[src/rtl/serial_instr_loader_pkg.sv]
`default_nettype none
// ============================================================================
// Module      : serial_instr_loader_pkg
// Description : Shared constants for the serial instruction loader: FSM state
//               encoding, frame-mode codes, the bit-counter width helper and
//               the field-sequencing helper.
//               Optional feature macro: SERIAL_INSTR_LOADER_PARITY_EN
//               (adds the S_PAR state).
// Revision    : 1.0 - initial release
// ============================================================================
package serial_instr_loader_pkg;

  // FSM state encoding (3 bits, exported on the debug 'state' port)
  localparam logic [2:0] S_OP     = 3'd0;
  localparam logic [2:0] S_ADDR   = 3'd1;
  localparam logic [2:0] S_DATA   = 3'd2;
`ifdef SERIAL_INSTR_LOADER_PARITY_EN
  localparam logic [2:0] S_PAR    = 3'd3;
`endif
  localparam logic [2:0] S_COMMIT = 3'd4;

  // Frame modes carried in opcode[1:0]
  localparam logic [1:0] MODE_NOP  = 2'b00;
  localparam logic [1:0] MODE_ADDR = 2'b01;
  localparam logic [1:0] MODE_DATA = 2'b10;
  localparam logic [1:0] MODE_BOTH = 2'b11;

  // Counter width able to index every bit of the widest field.
  function automatic int cnt_width(input int op_w, input int addr_w, input int data_w);
    int m;
    m = op_w;
    if (addr_w > m) m = addr_w;
    if (data_w > m) m = data_w;
    return (m < 2) ? 1 : $clog2(m);
  endfunction

  // State that follows a completed field 'cur' for a frame of the given mode.
  function automatic logic [2:0] next_field_state(input logic [2:0] cur, input logic [1:0] mode);
    logic [2:0] nxt;
    nxt = S_COMMIT;
    case (cur)
      S_OP: begin
        case (mode)
          MODE_ADDR, MODE_BOTH: nxt = S_ADDR;
          MODE_DATA:            nxt = S_DATA;
          default:              nxt = S_COMMIT;
        endcase
      end
      S_ADDR:  nxt = (mode == MODE_BOTH) ? S_DATA : S_COMMIT;
      default: nxt = S_COMMIT;
    endcase
    return nxt;
  endfunction

endpackage
`default_nettype wire

[src/rtl/serial_instr_loader_if.sv]
`default_nettype none
// ============================================================================
// Module      : serial_instr_loader_if
// Description : Bus bundle between the bit-serial sender / downstream
//               registers and the serial instruction loader.
//               slave  : loader side (takes the serial stream, drives results)
//               master : environment side
//               Signals: bit_valid, bit_in, abort (to loader);
//               opcode, addr, data, addr_load, data_load, frame_done, busy,
//               overrun, state [, parity_err] (from loader).
//               Optional feature macro: SERIAL_INSTR_LOADER_PARITY_EN
//               (adds parity_err).
// Revision    : 1.0 - initial release
// ============================================================================
interface serial_instr_loader_if #(
  parameter int OP_W   = 2,
  parameter int ADDR_W = 8,
  parameter int DATA_W = 16
) ();
  logic              bit_valid;
  logic              bit_in;
  logic              abort;
  logic [OP_W-1:0]   opcode;
  logic [ADDR_W-1:0] addr;
  logic [DATA_W-1:0] data;
  logic              addr_load;
  logic              data_load;
  logic              frame_done;
  logic              busy;
  logic              overrun;
  logic [2:0]        state;
`ifdef SERIAL_INSTR_LOADER_PARITY_EN
  logic              parity_err;
`endif

  modport slave (
    input  bit_valid, bit_in, abort,
    output opcode, addr, data, addr_load, data_load, frame_done, busy, overrun, state
`ifdef SERIAL_INSTR_LOADER_PARITY_EN
    , output parity_err
`endif
  );

  modport master (
    output bit_valid, bit_in, abort,
    input  opcode, addr, data, addr_load, data_load, frame_done, busy, overrun, state
`ifdef SERIAL_INSTR_LOADER_PARITY_EN
    , input parity_err
`endif
  );
endinterface
`default_nettype wire

[src/rtl/serial_instr_loader_field_counter.sv]
`default_nettype none
// ============================================================================
// Module      : sil_field_counter
// Description : Bit counter shared by all serial fields. Counts enabled bits
//               and flags the last bit of a field whose width is supplied at
//               run time; wraps to zero on that bit.
//               Ports: clk, rst (async, active high), clr (sync clear),
//               en (count this cycle), field_w (current field width),
//               last (en && this bit is the final one of the field).
// Revision    : 1.0 - initial release
// ============================================================================
module sil_field_counter #(
  parameter int CNT_W = 4
) (
  input  wire logic             clk,
  input  wire logic             rst,
  input  wire logic             clr,
  input  wire logic             en,
  input  wire logic [CNT_W:0]   field_w,
  output logic                  last
);
  localparam logic [CNT_W:0]   C_ONE_W = (CNT_W+1)'(1);
  localparam logic [CNT_W-1:0] C_ONE   = CNT_W'(1);

  logic [CNT_W-1:0] cnt_q, cnt_d;

  assign last = en && ({1'b0, cnt_q} == (field_w - C_ONE_W));

  always_comb begin
    cnt_d = cnt_q;
    if (clr)     cnt_d = '0;
    else if (en) cnt_d = last ? '0 : (cnt_q + C_ONE);
  end

  always_ff @(posedge clk or posedge rst) begin
    if (rst) cnt_q <= '0;
    else     cnt_q <= cnt_d;
  end
endmodule
`default_nettype wire

[src/rtl/serial_instr_loader.sv]
`default_nettype none
// ============================================================================
// Module      : serial_instr_loader
// Description : Deserialises a framed bit stream (opcode, then optional
//               address and data fields, MSB first) and commits the fields
//               to registered outputs with one-cycle load strobes.
//               Ports: clk, rst (async, active high), bus (slave modport of
//               serial_instr_loader_if).
//               Optional feature macro: SERIAL_INSTR_LOADER_PARITY_EN
//               (even-parity bit after every field, parity_err pulse).
// Revision    : 1.0 - initial release
// ============================================================================
module serial_instr_loader
  import serial_instr_loader_pkg::*;
#(
  parameter int OP_W   = 2,
  parameter int ADDR_W = 8,
  parameter int DATA_W = 16
) (
  input  wire logic             clk,
  input  wire logic             rst,
  serial_instr_loader_if.slave  bus
);
  localparam int CNT_W = cnt_width(OP_W, ADDR_W, DATA_W);
  localparam logic [CNT_W:0] OP_LEN   = (CNT_W+1)'(OP_W);
  localparam logic [CNT_W:0] ADDR_LEN = (CNT_W+1)'(ADDR_W);
  localparam logic [CNT_W:0] DATA_LEN = (CNT_W+1)'(DATA_W);

  logic [2:0]        state_q, state_d;
  logic [OP_W-1:0]   op_sr_q, op_sr_d, opcode_q, opcode_d, op_shift;
  logic [ADDR_W-1:0] addr_sr_q, addr_sr_d, addr_q, addr_d;
  logic [DATA_W-1:0] data_sr_q, data_sr_d, data_q, data_d;
  logic              addr_load_q, addr_load_d, data_load_q, data_load_d;
  logic              frame_done_q, frame_done_d, overrun_q, overrun_d;
`ifdef SERIAL_INSTR_LOADER_PARITY_EN
  logic              par_q, par_d, parity_err_q, parity_err_d;
  logic [2:0]        field_q, field_d;
`endif

  logic              in_field, abort_now, cnt_en, field_last;
  logic [CNT_W:0]    field_w;

  // Abort is ignored while committing so a started commit always completes.
  assign in_field  = (state_q == S_OP) || (state_q == S_ADDR) || (state_q == S_DATA);
  assign abort_now = bus.abort && (state_q != S_COMMIT);
  assign cnt_en    = bus.bit_valid && in_field && !abort_now;
  assign op_shift  = OP_W'({op_sr_q, bus.bit_in});

  always_comb begin
    field_w = OP_LEN;
    case (state_q)
      S_ADDR:  field_w = ADDR_LEN;
      S_DATA:  field_w = DATA_LEN;
      default: field_w = OP_LEN;
    endcase
  end

  sil_field_counter #(.CNT_W(CNT_W)) u_cnt (
    .clk     (clk),
    .rst     (rst),
    .clr     (abort_now),
    .en      (cnt_en),
    .field_w (field_w),
    .last    (field_last)
  );

  // ---------------- state register ----------------
  always_ff @(posedge clk or posedge rst) begin
    if (rst) state_q <= S_OP;
    else     state_q <= state_d;
  end

  // ---------------- next-state logic ----------------
  always_comb begin
    state_d = state_q;
    if (abort_now) begin
      state_d = S_OP;
    end else begin
      case (state_q)
        S_OP, S_ADDR, S_DATA: begin
          if (field_last) begin
`ifdef SERIAL_INSTR_LOADER_PARITY_EN
            state_d = S_PAR;
`else
            // In S_OP the mode bits are only complete including this bit.
            state_d = next_field_state(state_q,
                        (state_q == S_OP) ? op_shift[1:0] : op_sr_q[1:0]);
`endif
          end
        end
`ifdef SERIAL_INSTR_LOADER_PARITY_EN
        S_PAR: begin
          if (bus.bit_valid)
            state_d = (bus.bit_in == par_q) ? next_field_state(field_q, op_sr_q[1:0]) : S_OP;
        end
`endif
        S_COMMIT: state_d = S_OP;
        default:  state_d = S_OP;
      endcase
    end
  end

  // ---------------- datapath / output logic ----------------
  always_comb begin
    op_sr_d      = op_sr_q;
    addr_sr_d    = addr_sr_q;
    data_sr_d    = data_sr_q;
    opcode_d     = opcode_q;
    addr_d       = addr_q;
    data_d       = data_q;
    addr_load_d  = 1'b0;
    data_load_d  = 1'b0;
    frame_done_d = 1'b0;
    overrun_d    = overrun_q | (bus.bit_valid && (state_q == S_COMMIT));
`ifdef SERIAL_INSTR_LOADER_PARITY_EN
    par_d        = par_q;
    field_d      = field_q;
    parity_err_d = 1'b0;
`endif
    if (abort_now) begin
      op_sr_d   = '0;
      addr_sr_d = '0;
      data_sr_d = '0;
`ifdef SERIAL_INSTR_LOADER_PARITY_EN
      par_d     = 1'b0;
`endif
    end else begin
      case (state_q)
        S_OP:   if (bus.bit_valid) op_sr_d   = op_shift;
        S_ADDR: if (bus.bit_valid) addr_sr_d = ADDR_W'({addr_sr_q, bus.bit_in});
        S_DATA: if (bus.bit_valid) data_sr_d = DATA_W'({data_sr_q, bus.bit_in});
`ifdef SERIAL_INSTR_LOADER_PARITY_EN
        S_PAR: begin
          if (bus.bit_valid) begin
            par_d = 1'b0;
            if (bus.bit_in != par_q) begin
              parity_err_d = 1'b1;
              op_sr_d      = '0;
              addr_sr_d    = '0;
              data_sr_d    = '0;
            end
          end
        end
`endif
        S_COMMIT: begin
          // opcode bit 0 selects an address field, bit 1 a data field
          opcode_d     = op_sr_q;
          frame_done_d = 1'b1;
          if (op_sr_q[0]) begin
            addr_d      = addr_sr_q;
            addr_load_d = 1'b1;
          end
          if (op_sr_q[1]) begin
            data_d      = data_sr_q;
            data_load_d = 1'b1;
          end
        end
        default: ;
      endcase
`ifdef SERIAL_INSTR_LOADER_PARITY_EN
      // Running parity of the field being received; remembers which field it was.
      if (in_field && bus.bit_valid) begin
        par_d   = par_q ^ bus.bit_in;
        field_d = state_q;
      end
`endif
    end
  end

  always_ff @(posedge clk or posedge rst) begin
    if (rst) begin
      op_sr_q      <= '0;
      addr_sr_q    <= '0;
      data_sr_q    <= '0;
      opcode_q     <= '0;
      addr_q       <= '0;
      data_q       <= '0;
      addr_load_q  <= 1'b0;
      data_load_q  <= 1'b0;
      frame_done_q <= 1'b0;
      overrun_q    <= 1'b0;
`ifdef SERIAL_INSTR_LOADER_PARITY_EN
      par_q        <= 1'b0;
      field_q      <= S_OP;
      parity_err_q <= 1'b0;
`endif
    end else begin
      op_sr_q      <= op_sr_d;
      addr_sr_q    <= addr_sr_d;
      data_sr_q    <= data_sr_d;
      opcode_q     <= opcode_d;
      addr_q       <= addr_d;
      data_q       <= data_d;
      addr_load_q  <= addr_load_d;
      data_load_q  <= data_load_d;
      frame_done_q <= frame_done_d;
      overrun_q    <= overrun_d;
`ifdef SERIAL_INSTR_LOADER_PARITY_EN
      par_q        <= par_d;
      field_q      <= field_d;
      parity_err_q <= parity_err_d;
`endif
    end
  end

  assign bus.opcode     = opcode_q;
  assign bus.addr       = addr_q;
  assign bus.data       = data_q;
  assign bus.addr_load  = addr_load_q;
  assign bus.data_load  = data_load_q;
  assign bus.frame_done = frame_done_q;
  assign bus.busy       = (state_q == S_COMMIT);
  assign bus.overrun    = overrun_q;
  assign bus.state      = state_q;
`ifdef SERIAL_INSTR_LOADER_PARITY_EN
  assign bus.parity_err = parity_err_q;
`endif
endmodule
`default_nettype wire

[src/flat_wrapper.sv]
// flat-port wrapper written by rule: the top's interface ports become plain ports
module serial_instr_loader_flat import serial_instr_loader_pkg::*;
#(
  parameter int OP_W   = 2,
  parameter int ADDR_W = 8,
  parameter int DATA_W = 16
)
  (clk, rst, bus_bit_valid, bus_bit_in, bus_abort, bus_opcode, bus_addr, bus_data, bus_addr_load, bus_data_load, bus_frame_done, bus_busy, bus_overrun, bus_state);
  serial_instr_loader_if #(.OP_W(OP_W), .ADDR_W(ADDR_W), .DATA_W(DATA_W)) bus_i ();
  input  wire logic clk;
  input  wire logic rst;
  input wire logic [$bits(bus_i.bit_valid)-1:0] bus_bit_valid;
  input wire logic [$bits(bus_i.bit_in)-1:0] bus_bit_in;
  input wire logic [$bits(bus_i.abort)-1:0] bus_abort;
  output wire logic [$bits(bus_i.opcode)-1:0] bus_opcode;
  output wire logic [$bits(bus_i.addr)-1:0] bus_addr;
  output wire logic [$bits(bus_i.data)-1:0] bus_data;
  output wire logic [$bits(bus_i.addr_load)-1:0] bus_addr_load;
  output wire logic [$bits(bus_i.data_load)-1:0] bus_data_load;
  output wire logic [$bits(bus_i.frame_done)-1:0] bus_frame_done;
  output wire logic [$bits(bus_i.busy)-1:0] bus_busy;
  output wire logic [$bits(bus_i.overrun)-1:0] bus_overrun;
  output wire logic [$bits(bus_i.state)-1:0] bus_state;
  assign bus_i.bit_valid = bus_bit_valid;
  assign bus_i.bit_in = bus_bit_in;
  assign bus_i.abort = bus_abort;
  assign bus_opcode = bus_i.opcode;
  assign bus_addr = bus_i.addr;
  assign bus_data = bus_i.data;
  assign bus_addr_load = bus_i.addr_load;
  assign bus_data_load = bus_i.data_load;
  assign bus_frame_done = bus_i.frame_done;
  assign bus_busy = bus_i.busy;
  assign bus_overrun = bus_i.overrun;
  assign bus_state = bus_i.state;
  serial_instr_loader #(.OP_W(OP_W), .ADDR_W(ADDR_W), .DATA_W(DATA_W)) u_core (.clk(clk), .rst(rst), .bus(bus_i));
endmodule
[config.mk]
export PLATFORM = asap7
export DESIGN_NAME = serial_instr_loader_flat
export DESIGN_NICKNAME = d
export VERILOG_FILES = /design/src/rtl/serial_instr_loader_pkg.sv /design/src/rtl/serial_instr_loader_if.sv /design/src/rtl/serial_instr_loader_field_counter.sv /design/src/rtl/serial_instr_loader.sv /design/src/flat_wrapper.sv
export SDC_FILE = /design/constraint.sdc
export NUM_CORES = 1
export LEC_CHECK = 0
export BUFFER_PORTS_ARGS = -buffer_cell BUFx2_ASAP7_75t_R
export CAP_MARGIN = 20
export CORE_ASPECT_RATIO = 0.6
export CORE_MARGIN = 2
export CORE_UTILIZATION = 38
export CORNER = TC
export DETAILED_ROUTE_END_ITERATION = 6
export PLACE_DENSITY = 0.68
export SLEW_MARGIN = 5
export SYNTH_ARGS = -nofsm -noshare
export SYNTH_HDL_FRONTEND = slang
export SYNTH_SLANG_ARGS = --single-unit
[constraint.sdc]
# times in ps, capacitances in fF
create_clock -name clk -period 370 [get_ports clk]
set_input_delay 55.5 -clock clk [delete_from_list [all_inputs] [get_ports clk]]
set_output_delay 55.5 -clock clk [all_outputs]
set_load 1 [all_outputs]
Yosys cells after proc, flatten, opt, wreduce, memory -nomap -nowiden
Cells that the tools add are included.

storage, ports and cells
  flip-flop bits (word level) = 63
  bits of input ports = 5
  output and inout bits = 34
  word-level logic and storage cells = 75

cells by class
  add/subtract/negate cells = 2
  eq/ne operators = 9
  mux-type cells = 28
  bitwise logic cells = 2
  reductions and logical operators = 22

operator list
  operator                                                                 number
  16-bit 2-to-1 mux                                                        3
  8-bit 2-to-1 mux                                                         3
  3-bit 2-to-1 mux                                                         4
  4-bit 2-to-1 mux                                                         3
  3-bit one-hot mux with 2 select lines                                    2
  5-bit one-hot mux with 2 select lines                                    1
  2-bit nonzero test                                                       5
  1-bit 2-to-1 mux                                                         8
  2-bit 2-to-1 mux                                                         4
  2-bit AND reduction                                                      4
  3-bit AND reduction                                                      2
  4-bit by 5-bit == test with 1-bit output                                 1
  1-bit logical AND                                                        5
  5-bit by 1-bit subtractor with 5-bit output, second input constant       1
  4-bit by 1-bit adder with 4-bit output, second input constant            1
  2-bit == test, second input constant                                     2
  3-bit by 1-bit == test with 1-bit output, second input constant          1
  3-bit by 2-bit == test with 1-bit output, second input constant          1
  3-bit == test, second input constant                                     1
  3-bit zero test                                                          1
  3-bit by 2-bit inequality test with 1-bit output, second input constant  1
  3-bit inequality test, second input constant                             1
  3-bit OR reduction                                                       1
  2-bit by 1-bit == test with 1-bit output, second input constant          1
  other kinds (5)                                                          6

Longest topological paths before layout
Gate-level depths: netlist (run 1).

  word-level depth = 9
  mapped depth = 8
  gate-level depth less buffers = 6

Hierarchy
From an unflattened synthesis (run 1), not the netlist that was laid out.

unflattened totals
  cell total of the unflattened synthesis = 275
  area, all modules = 43.959 um^2

by module, submodules not included
  module               instances  cells each  area each (um^2)  sequential area each (um^2)
  serial_instr_loader  1          231         38.797            22.366
  sil_field_counter    1          44          5.161             1.516

Least setup slack after synthesis (run 1)
Ideal clock, no wire load.

  path kind = flip-flop to flip-flop
  start = reg u_core.state_q[0] (netlist: u_core.bus.state[0])
  end = reg u_core.data_sr_q[0]
  library setup time = 28.2 ps
  data arrival time = 246.7 ps
  required time = 341.8 ps
  path slack = 95.1 ps
  stages on the path, launching flop included = 8
  buffers on the path = 3
  clock period less this slack = 274.9 ps
  cells stage by stage = DFFASRHQNx1 BUFx3 NAND2x2 OR2x2 AO21x1 BUFx3 BUFx4f OAI22x1

between the ends
  longest elaborated chain between the ends = 4
  elaborated cells between the ends (all ways) = 7
  classes of those cells = 2 x eq/ne; 1 x mux; 4 x reduce/logical

RTL lines
  element                        line                        RTL
  from (decl)                    serial_instr_loader.sv:29   logic [2:0] state_q, state_d;
  from (signal assigned)         serial_instr_loader.sv:70   else state_q <= state_d;
  3-bit inequality test          serial_instr_loader.sv:45   assign abort_now = bus.abort && (state_q != S_COMMIT);
  1-bit logical AND              serial_instr_loader.sv:45
  2-bit nonzero test (no line)   -
  2-bit AND reduction (no line)  -
  to (signal assigned)           serial_instr_loader.sv:190  data_sr_q <= data_sr_d;
  to (decl)                      serial_instr_loader.sv:32   logic [DATA_W-1:0] data_sr_q, data_sr_d, data_q, data_d;

Several ways; a longest one is shown, not always the timed one.
A chain may end at the register's enable or synchronous reset.

Final worst setup path (run 1)
  start = reg u_core.state_q[1] (netlist: u_core.bus.state[1])
  end = out bus_busy

between the ends
  longest elaborated chain between the ends = 1

RTL lines
  element        line                        RTL
  3-bit == test  serial_instr_loader.sv:212  assign bus.busy = (state_q == S_COMMIT);
  to (decl)      flat_wrapper.sv:21          output wire logic [$bits(bus_i.busy)-1:0] bus_busy;

Every way passes these cells.

==> run_results.csv, run 1 <==
group,metric,value,unit
status,status,"finished, final reports clean",
logic_synthesis,async_flop_share,1.00,
routing,drcViolationCount,0,
critical_path,crit_buf_inv,2,
critical_path,crit_required,315,ps
placed_design,routabilityCongestion,0.540,
global_route,track_usage,0.0435,
logic_synthesis,synth.most_common_cell,"DFFASRHQNx1",
cells_and_area,layout-drive-gt1-share,0.309,
critical_path,critPathSlowestCell,"DFFASRHQNx1",
floorplanning,dieWidth,17.6,microns
logic_synthesis,seq_area_frac_synth,0.566,
critical_path,critPathTopFamily,"flip-flops",
logic_synthesis,avgSynthCellArea,0.157,sq um
timing,maxSlewViolCount,0,
min_path,min_to,"u_core.bus.overrun",
logic_synthesis,synth_simple_gate_area_frac,0.146,
critical_path,cp_cell_sequence,"NAND2x2 -> OR2x2 -> INVx3 -> BUFx2",
cts,cts_tree,"built",
routing,first_pass_iters,4,
logic_synthesis,netlist_instances,269,
logic_synthesis,ys_warn_count,1,
timing,fin_crit_sh,0.895,
cts,cts_sinks,63,
global_route,grt_pass1_wl,1190,microns
floorplanning,core-area,106,sq um
placed_design,hpwl,522,microns
power,power,446,uW
routing,dr_total_vias,2635,
logic_synthesis,synth_area_leader_cell,"DFFASRHQNx1",
logic_synthesis,netlist.area_leader.share,0.566,
critical_path,crit_arrival,276,ps
critical_path,reg2reg_from,"u_core.bus.state[1]",
floorplanning,chipHeight,12.2,microns
cts,ctsResizeCount,0,
logic_synthesis,ys_types,30,
placed_design,dp_worst_setup_slack,54.8,ps
routing,drt_iter0_drc,88,
timing,tightest_slew,209,ps
logic_synthesis,synth-seq-cells,63,
logic_synthesis,synth_compound_area_frac,0.193,
cells_and_area,multi_input_area,14.5,sq um
critical_path,worstSetupPathType,"flop to primary output",
timing,layout_setup_ws,38.9,ps
floorplanning,dieArea,214,sq um
timing,setup-tns-final,0,ps
critical_path,r2r_slack,54,ps
timing,slew_headroom,0.347,
power,power.density,8900,mW/mm^2
routing,post_drt_wl_per_cell,1.66,microns
logic_synthesis,synth_comb_area_leader,"compound AO/OA/AOI/OAI gates",
cts,cts_hold_buf,0,
critical_path,path_max_fanout,11,
cells_and_area,area_growth,18.9,%
power,vdd_drop_max,2.49,mV
critical_path,cp-end-kind,"primary output",
power,p_leak,0.0343,uW
global_route,grt_overflow,0,
floorplanning,start_util,0.399,
cells_and_area,insertedDiodeCount,0,
cells_and_area,regArea,23.9,sq um
logic_synthesis,netlist_top_cells_area,"DFFASRHQNx1 57%, NAND2x1 6.6%, OA21x2 6.5%",
job,max-cap-violations,0,
timing,rsz0062_at_grt,"false",
min_path,hold_class,"input port to flop",
placed_design,io_buffers,38,
cts,clockBufferDepth,2,
critical_path,max_stage_delay,107,ps
floorplanning,std_cell_rows,29,
min_path,hold_depth,2,
timing,clock_skew,4.72,ps
critical_path,critPathLaunchType,"flop",
critical_path,timing.rr.end,"u_core.bus.state[0]",
global_route,first_global_vias,2454,
cts,path_clk_slew,22,ps
min_path,min_from,"bus_bit_valid",
timing,fmax,3020,MHz
logic_synthesis,netlist_area,42.2,sq um
logic_synthesis,ys.flop_type,"DFFASRHQNx1",
cts,insertion_delay,63,ps
floorplanning,io_pins,39,
global_route,grt_max_degree,64,
logic_synthesis,synthAdderAreaFrac,0,
cells_and_area,fill_cells,541,
cts,cts_buffers,9,
routing,ant_nets,0,
timing,setup_viol_count_final,0,
cts,cts_setup_buffers,0,
routing,via_per_inst,6.09,
timing,hold_viol,0,
logic_synthesis,synthXorXnorAreaFrac,0.00380,
timing,fin_crit,331,ps
cts,cts_root_buffer,"BUFx4",
cts,cts_max_level,3,
logic_synthesis,synthTopCellsByCount,"63 x DFFASRHQNx1, 50 x INVx1, 32 x NAND2x1",
routing,wl,718,microns
cells_and_area,final_nets,375,
critical_path,r2r_cells,5,
-- worst max path at each step --
stage                                    from                   to  slack (ps)  cells past startpoint
after global routing      u_core.bus.state[1]             bus_busy          27                      4
after floorplan           u_core.bus.state[0]  u_core.data_sr_q[0]          95                      7
after global placement    u_core.bus.state[1]  u_core.bus.state[0]          60                      5
after CTS                 u_core.bus.state[1]             bus_busy          37                      4
after detailed placement  u_core.bus.state[1]  u_core.bus.state[0]          55                      5
final                     u_core.bus.state[1]             bus_busy          39                      4
-- state kept, by name, indices dropped and copies added, names as in the netlist, 2 cells and up --
name                flops
u_core.bus.addr         8
u_core.u_cnt.cnt_q      4
u_core.bus.state        3
u_core.bus.opcode       2
u_core.data_sr_q       16
u_core.op_sr_q          2
u_core.bus.data        16
u_core.addr_sr_q        8
-- where the power goes --
group	internal (uW)	total, uW	leakage (uW)	switching [uW]
Combinational	53.0	105	0.0225	52.0
Clock	92.5	163	0.00245	70.1
Sequential	169	179	0.00933	9.84
-- metal layers --
| layer | routed length, microns | vias to the layer above | GRT usage |
|---|---|---|---|
| M1 | - | 1011 | - |
| M2 | 287 | 1472 | 0.0971 |
| M3 | 344 | 124 | 0.0803 |
| M4 | 73 | 28 | 0.0268 |
| M5 | 13 | 0 | 0.00948 |
| M6 | 0 | 0 | 0 |
| M7 | 0 | - | 0 |
-- through the flow --
| stage | cell area, sq um | hold WS (ps) | util | std cells |
|---|---|---|---|---|
| finish | 50.1 | 21.0 | 0.474 | 433 |
| global route | 50.1 | 16.9 | 0.474 | 433 |
| CTS | 50.1 | 20.3 | 0.474 | 433 |
| detailed placement | 48.2 | 60.4 | 0.456 | 417 |
| global placement | 48.2 | 59.9 | 0.456 | 417 |
| floorplan | 44.9 | 57.6 | - | 331 |
-- logic make-up after synthesis --
kind of cell,after synthesis
AO/OA/AOI/OAI,71
XOR/XNOR,1
buffers and inverters,66
flip-flops,63
other,1
AND/OR/NAND/NOR,67
-- area by class of cell --
class                           instances  area share
Tie cell                               63      0.0550
Sequential cell                        63       0.476
Tap cell                               58      0.0337
Clock inverter                          1     0.00145
Multi-Input combinational cell        139       0.288
Clock buffer                           15      0.0369
Timing Repair Buffer                   41      0.0605
Inverter                               53      0.0477
-- cells in the final DEF (no fill, tap or decap), drive strengths merged --
cell type / count
INV: 54
NAND2: 34
AO21: 10
OA21: 27
OA211: 12
XNOR2: 1
AND2: 3
AO221: 2
AOI21: 1
OR4: 2
OR2: 10
OAI21: 2
OR3: 4
BUF: 56
AND3: 4
OAI22: 16
NOR2: 4
TIEHI: 63
AO22: 1
AND4: 5
OR5: 1
DFFASRHQN: 63
(Power assumes the default switching activity.)
==> run 2, diff against run 1 <==
--- a/config.mk
+++ b/config.mk
@@ -8,12 +8,14 @@
 export BUFFER_PORTS_ARGS = -buffer_cell BUFx2_ASAP7_75t_R
 export CAP_MARGIN = 20
 export CORE_ASPECT_RATIO = 0.6
-export CORE_MARGIN = 2
-export CORE_UTILIZATION = 38
+export CORE_MARGIN = 1
+export CORE_UTILIZATION = 55
 export CORNER = TC
 export DETAILED_ROUTE_END_ITERATION = 6
-export PLACE_DENSITY = 0.68
+export PLACE_DENSITY = 0.87
 export SLEW_MARGIN = 5
 export SYNTH_ARGS = -nofsm -noshare
 export SYNTH_HDL_FRONTEND = slang
+export SYNTH_HIERARCHICAL = 1
+export SYNTH_MINIMUM_KEEP_SIZE = 0
 export SYNTH_SLANG_ARGS = --single-unit
==> run_results.csv, run 2 <==
group,metric,value,unit
routing,ant_nets,0,
min_path,hold_class,"input port to async pin",
power,vdd_drop_max,1.71,mV
cells_and_area,finalCoreUtilization,0.676,
critical_path,reg2reg_from,"u_core/bus.state[1]",
routing,wl,736,microns
timing,maxSlewViolCount,0,
status,status,"finished, final reports clean",
cts,clockBufferDepth,2,
logic_synthesis,synthTopCellsByCount,"63 x DFFASRHQNx1, 50 x INVx1, 24 x AND2x2, 24 x AOI21x1, 22 x OAI22x1",
floorplanning,dieWidth,13.5,microns
critical_path,timing.rr.end,"u_core/bus.state[1]",
power,power_frac_clock,0.466,
cts,cts_tree,"built",
global_route,grt_pass1_wl,1240,microns
cts,cts_sinks,63,
cells_and_area,insertedDiodeCount,0,
routing,post_drt_wl_per_cell,1.67,microns
job,max-cap-violations,0,
logic_synthesis,seq_area_frac_synth,0.543,
cells_and_area,final_nets,393,
logic_synthesis,netlist_area,44.0,sq um
timing,fmax,2810,MHz
power,power.density,5790,mW/mm^2
routing,routed-wl-m4,78,microns
floorplanning,io_pins,39,
critical_path,path_max_fanout,4,
critical_path,worstSetupPathType,"flop to flop",
cts,cts_max_level,3,
logic_synthesis,synth.most_common_cell,"DFFASRHQNx1",
logic_synthesis,async_flop_share,1.00,
logic_synthesis,ys_warn_count,34,
floorplanning,chipHeight,8.93,microns
timing,layout_setup_ws,13.6,ps
routing,m3_length,366,microns
critical_path,crit_required,426,ps
timing,clock_skew,3.02,ps
timing,rsz0062_at_grt,"false",
global_route,track_usage,0.0821,
placed_design,hpwl,555,microns
routing,m2_length,268,microns
logic_synthesis,netlist_top_cells_area,"DFFASRHQNx1 54%, OAI22x1 7.3%, AOI21x1 6.4%",
floorplanning,core-area,77.6,sq um
logic_synthesis,synth_area_leader_cell,"DFFASRHQNx1",
routing,via_per_inst,6.36,
floorplanning,std_cell_rows,25,
logic_synthesis,ys_types,38,
routing,drcViolationCount,0,
logic_synthesis,netlist_instances,275,
critical_path,r2r_cells,10,
placed_design,dp_worst_setup_slack,10.7,ps
cells_and_area,final_area,52.5,sq um
timing,hold_viol,0,
timing,fin_crit_sh,0.963,
power,p_leak,0.0380,uW
global_route,grt_max_degree,34,
floorplanning,dieArea,121,sq um
timing,finalHoldWorstSlack,16.5,ps
cells_and_area,layout-drive-gt1-share,0.304,
cts,insertion_delay,60,ps
power,combPwrFrac,0.127,
floorplanning,start_util,0.566,
global_route,first_global_vias,2605,
timing,setup_viol_count_final,0,
logic_synthesis,synth-seq-cells,63,
power,seq_power_share,0.406,
power,p_int,213,uW
cells_and_area,final_cell_mix,"63 x DFFASRHQNx1, 63 x TIEHIx1, 49 x INVx1",
power,switching_share,0.300,
timing,tightest_slew,181,ps
critical_path,crit_arrival,413,ps
global_route,grt_overflow,0,
logic_synthesis,ys.flop_type,"DFFASRHQNx1",
power,p_switching,91.0,uW
cells_and_area,area_growth,19.3,%
critical_path,critPathLaunchType,"flop",
cells_and_area,fill_cells,383,
timing,setup-tns-final,0,ps
placed_design,io_buffers,38,
placed_design,place_area,50.5,sq um
critical_path,r2r_slack,14,ps
critical_path,cp-end-kind,"flop",
routing,drt_iter0_drc,57,
placed_design,routabilityCongestion,0.522,
logic_synthesis,avgSynthCellArea,0.160,sq um
routing,first_pass_iters,3,
cts,cts_buffers,9,
cts,cts_root_buffer,"BUFx4",
logic_synthesis,netlist.area_leader.share,0.543,
cts,path_clk_slew,19,ps
timing,slew_headroom,0.433,
timing,fin_crit,356,ps
routing,dr_total_vias,2804,
==> run 2: cell count changes in the layout (fill, tap and decap cells not counted), sizes merged, moves of 7 or more <==
cell / previous run / this run
NAND2: 34 / 9
OA21: 27 / 3
AOI21: 1 / 24
AND2: 3 / 24
BUF: 56 / 64
OR3: 4 / 12
OA211: 12 / 5
OR2: 10 / 3
==> run 2: worst max-delay path by stage <==
stage	startpoint	end	slack, ps	depth (start not counted)
finish	u_core/bus.state[1]	u_core/bus.state[1]	14	10
global route	u_core/bus.state[2]	u_core/bus.state[1]	2	11
CTS	u_core/bus.state[0]	u_core/bus.state[1]	7	10
detailed placement	u_core/bus.state[0]	u_core/bus.state[1]	11	10
global placement	u_core/bus.state[0]	u_core/bus.state[1]	21	9
floorplan	u_core/bus.state[2]	u_core/bus.state[1]	-1	12
==> run 2: cell type report <==
type	instances	area, sq um	share of cell area
flip-flops and latches	63	23.9	0.455
multi-input cells	140	16.0	0.305
repair buffers	50	3.98	0.0759
tie cells	69	3.02	0.0575
inverters	55	2.51	0.0478
clock buffers	14	1.62	0.0309
well taps	50	1.46	0.0278
==> run 2: critical path: stages (launching register included) <==
cell	delay [ps]
DFFASRHQNx1	77
INVx2	17
AND3x4	32
NOR2x2	16
XOR2x1	29
OR3x1	31
AO221x1	34
INVx1	18
INVx1	18
AO33x2	44
OA211x2	36
==> run 2: metal layers <==
metal,GRT usage,vias to the layer above,share of wire
M1,-,1042,-
M6,0,0,0
M2,0.181,1553,0.36
M7,0,-,0
M4,0.0386,30,0.11
M5,0.0228,0,0.030
M3,0.161,179,0.50
==> run 2: kinds of logic (layout without fill, tap and decap cells) <==
kind of cell	after synthesis	count (layout)	share of synthesized area
flops	63	63	0.543
other cells	3	69	0.00299
simple gates	64	64	0.133
compound gates	70	70	0.202
xor+xnor	6	6	0.0229
buf+inv	69	119	0.0965
==> run 2: power by group through the flow <==
stage                     clock, uW  sequential [uW]  combinational (uW)
after floorplan                   0              126                31.4
after global placement            0              127                37.5
after detailed placement          0              127                38.1
after CTS                       143              124                38.3
after global routing            150              124                41.2
final                           142              124                38.6
==> run 2: timing repair <==
item	4_1_cts	5_1_grt
setup buffers	0	2
hold endpoints to repair	4	0
hold buffers	1	0
resized for setup	0	0
endpoints found under the setup margin	0	1
==> run 2: per-stage QoR <==
| step | power, uW | instances |
|---|---|---|
| floorplan | 157 | 341 |
| global placement | 164 | 424 |
| detailed placement | 165 | 424 |
| CTS | 305 | 439 |
| global route | 315 | 441 |
| finish | 304 | 441 |
==> run 3, diff against run 2 <==
--- a/config.mk
+++ b/config.mk
@@ -9,10 +9,10 @@
 export CAP_MARGIN = 20
 export CORE_ASPECT_RATIO = 0.6
 export CORE_MARGIN = 1
-export CORE_UTILIZATION = 55
+export CORE_UTILIZATION = 40
 export CORNER = TC
 export DETAILED_ROUTE_END_ITERATION = 6
-export PLACE_DENSITY = 0.87
+export PLACE_DENSITY = 0.7
 export SLEW_MARGIN = 5
 export SYNTH_ARGS = -nofsm -noshare
 export SYNTH_HDL_FRONTEND = slang
==> run_results.csv, run 3 (synthesis gave the netlist of run 2 again) <==
group,metric,value,unit
placed_design,hpwl,541,microns
cells_and_area,finalCoreUtilization,0.498,
placed_design,place_area,50.7,sq um
cells_and_area,fill_cells,576,
placed_design,io_buffers,38,
timing,slew_headroom,0.197,
cells_and_area,layout-drive-gt1-share,0.303,
cts,insertion_delay,61,ps
cts,path_clk_slew,21,ps
critical_path,r2r_cells,11,
critical_path,startpoint,"u_core/bus.state[2]",
critical_path,critPathSlowestCell,"DFFASRHQNx1",
cells_and_area,final_cell_mix,"63 x DFFASRHQNx1, 63 x TIEHIx1, 49 x INVx1",
critical_path,timing.rr.end,"u_core/bus.state[1]",
cts,clockBufferDepth,2,
global_route,grt_max_degree,60,
floorplanning,dieWidth,15.5,microns
timing,maxSlewViolCount,0,
power,power.density,6130,mW/mm^2
cts,cts_root_buffer,"BUFx4",
routing,routed-wl-m4,72,microns
timing,setup_viol_count_final,0,
critical_path,reg2reg_from,"u_core/bus.state[2]",
min_path,hold_class,"input port to async pin",
global_route,first_global_vias,2651,
critical_path,cp-end-kind,"flop",
cells_and_area,final_area,52.6,sq um
cells_and_area,insertedDiodeCount,0,
floorplanning,core-area,106,sq um
critical_path,crit_required,426,ps
critical_path,cp_cell_sequence,"NAND2x2 -> NOR2x2 -> NOR2x2 -> OR3x1 -> INVx1 -> OR3x1 -> AO221x1 -> INVx1 -> INVx1 -> AO33x2 -> OA211x2",
status,status,"finished, final reports clean",
routing,m2_length,305,microns
floorplanning,chipHeight,10.1,microns
critical_path,path_max_fanout,4,
routing,first_pass_iters,4,
global_route,track_usage,0.0633,
critical_path,worstSetupPathType,"flop to flop",
routing,drt_iter0_drc,87,
routing,dr_total_vias,2828,
global_route,grt_overflow,0,
routing,ant_nets,0,
cts,cts_max_level,3,
timing,hold_viol,0,
cts,cts_sinks,63,
job,max-cap-violations,0,
floorplanning,start_util,0.416,
routing,via_per_inst,6.31,
floorplanning,io_pins,39,
timing,clock_skew,3.49,ps
timing,fmax,2820,MHz
critical_path,r2r_slack,16,ps
power,vdd_drop_max,2.03,mV
critical_path,crit_arrival,410,ps
critical_path,crit_top_cell,"INVx1",
global_route,grt_pass1_wl,1260,microns
placed_design,routabilityCongestion,0.580,
cells_and_area,final_nets,391,
timing,fin_crit_sh,0.958,
critical_path,max_stage_delay,82,ps
timing,rsz0062_at_grt,"false",
cts,ctsResizeCount,0,
cts,cts_tree,"built",
timing,fin_crit,354,ps
floorplanning,dieArea,157,sq um
routing,m3_length,353,microns
floorplanning,std_cell_rows,29,
power,p_leak,0.0376,uW
cells_and_area,area_growth,19.6,%
routing,wl,752,microns
critical_path,critPathLaunchType,"flop",
timing,tightest_slew,257,ps
routing,post_drt_wl_per_cell,1.68,microns
cts,cts_buffers,9,
routing,drcViolationCount,0,
-- run 3: how the worst max path moves through the flow --
| stage | slack (ps) | endpoint |
|---|---|---|
| after floorplan | -1 | u_core/bus.state[1] |
| after global placement | 29 | u_core/bus.state[1] |
| after detailed placement | 22 | u_core/bus.state[1] |
| after CTS | 18 | u_core/bus.state[1] |
| after global routing | 7 | u_core/bus.state[1] |
| final | 16 | u_core/bus.state[1] |
-- run 3: metal layers --
layer | GRT usage | up-vias | part of all wire
M1 | - | 1040 | -
M2 | 0.141 | 1593 | 0.41
M3 | 0.118 | 165 | 0.47
M4 | 0.0316 | 30 | 0.096
M5 | 0.0204 | 0 | 0.028
M6 | 0 | 0 | 0
M7 | 0 | - | 0
-- run 3: layout make-up --
| class | instances | area, sq um | area share |
|---|---|---|---|
| timing repair buffer | 48 | 3.63 | 0.0690 |
| clock inverter | 1 | 0.0875 | 0.00166 |
| multi-input combinational | 140 | 16.0 | 0.304 |
| tie | 69 | 3.02 | 0.0574 |
| inverter | 55 | 2.51 | 0.0477 |
| clock buffer | 14 | 1.78 | 0.0338 |
| sequential | 63 | 23.9 | 0.454 |
| tap | 58 | 1.69 | 0.0322 |
-- run 3: power by group --
part           leakage, uW  switching [uW]  internal, uW  total (uW)
combinational       0.0262            23.3          14.6        37.9
sequential         0.00893            3.78           120         123
clock              0.00240            70.9          90.2         161
-- run 3: metrics by stage --
stage               std cells  total power [uW]  hold WS, ps  TNS [ps]  setup slack [ps]
floorplan                 341               157         43.0    -0.969            -0.969
global placement          432               164         57.2         0              29.4
finish                    448               322         12.4         0              15.6
CTS                       448               325         10.7         0              17.9
global route              448               334         10.0         0              6.75
detailed placement        432               165         57.8         0              22.3
-- run 3: worst max-delay path: cells and delay by family (launching register included) --
kind / cells / cell delay (ps)
compound gates: 3 / 110
buf+inv: 3 / 40
simple gates: 5 / 114
flops: 1 / 82
-- run 3: timing repair --
action	in CTS	in global routing
setup buffers	0	0
hold buffers	1	0
hold endpoints to repair	4	0
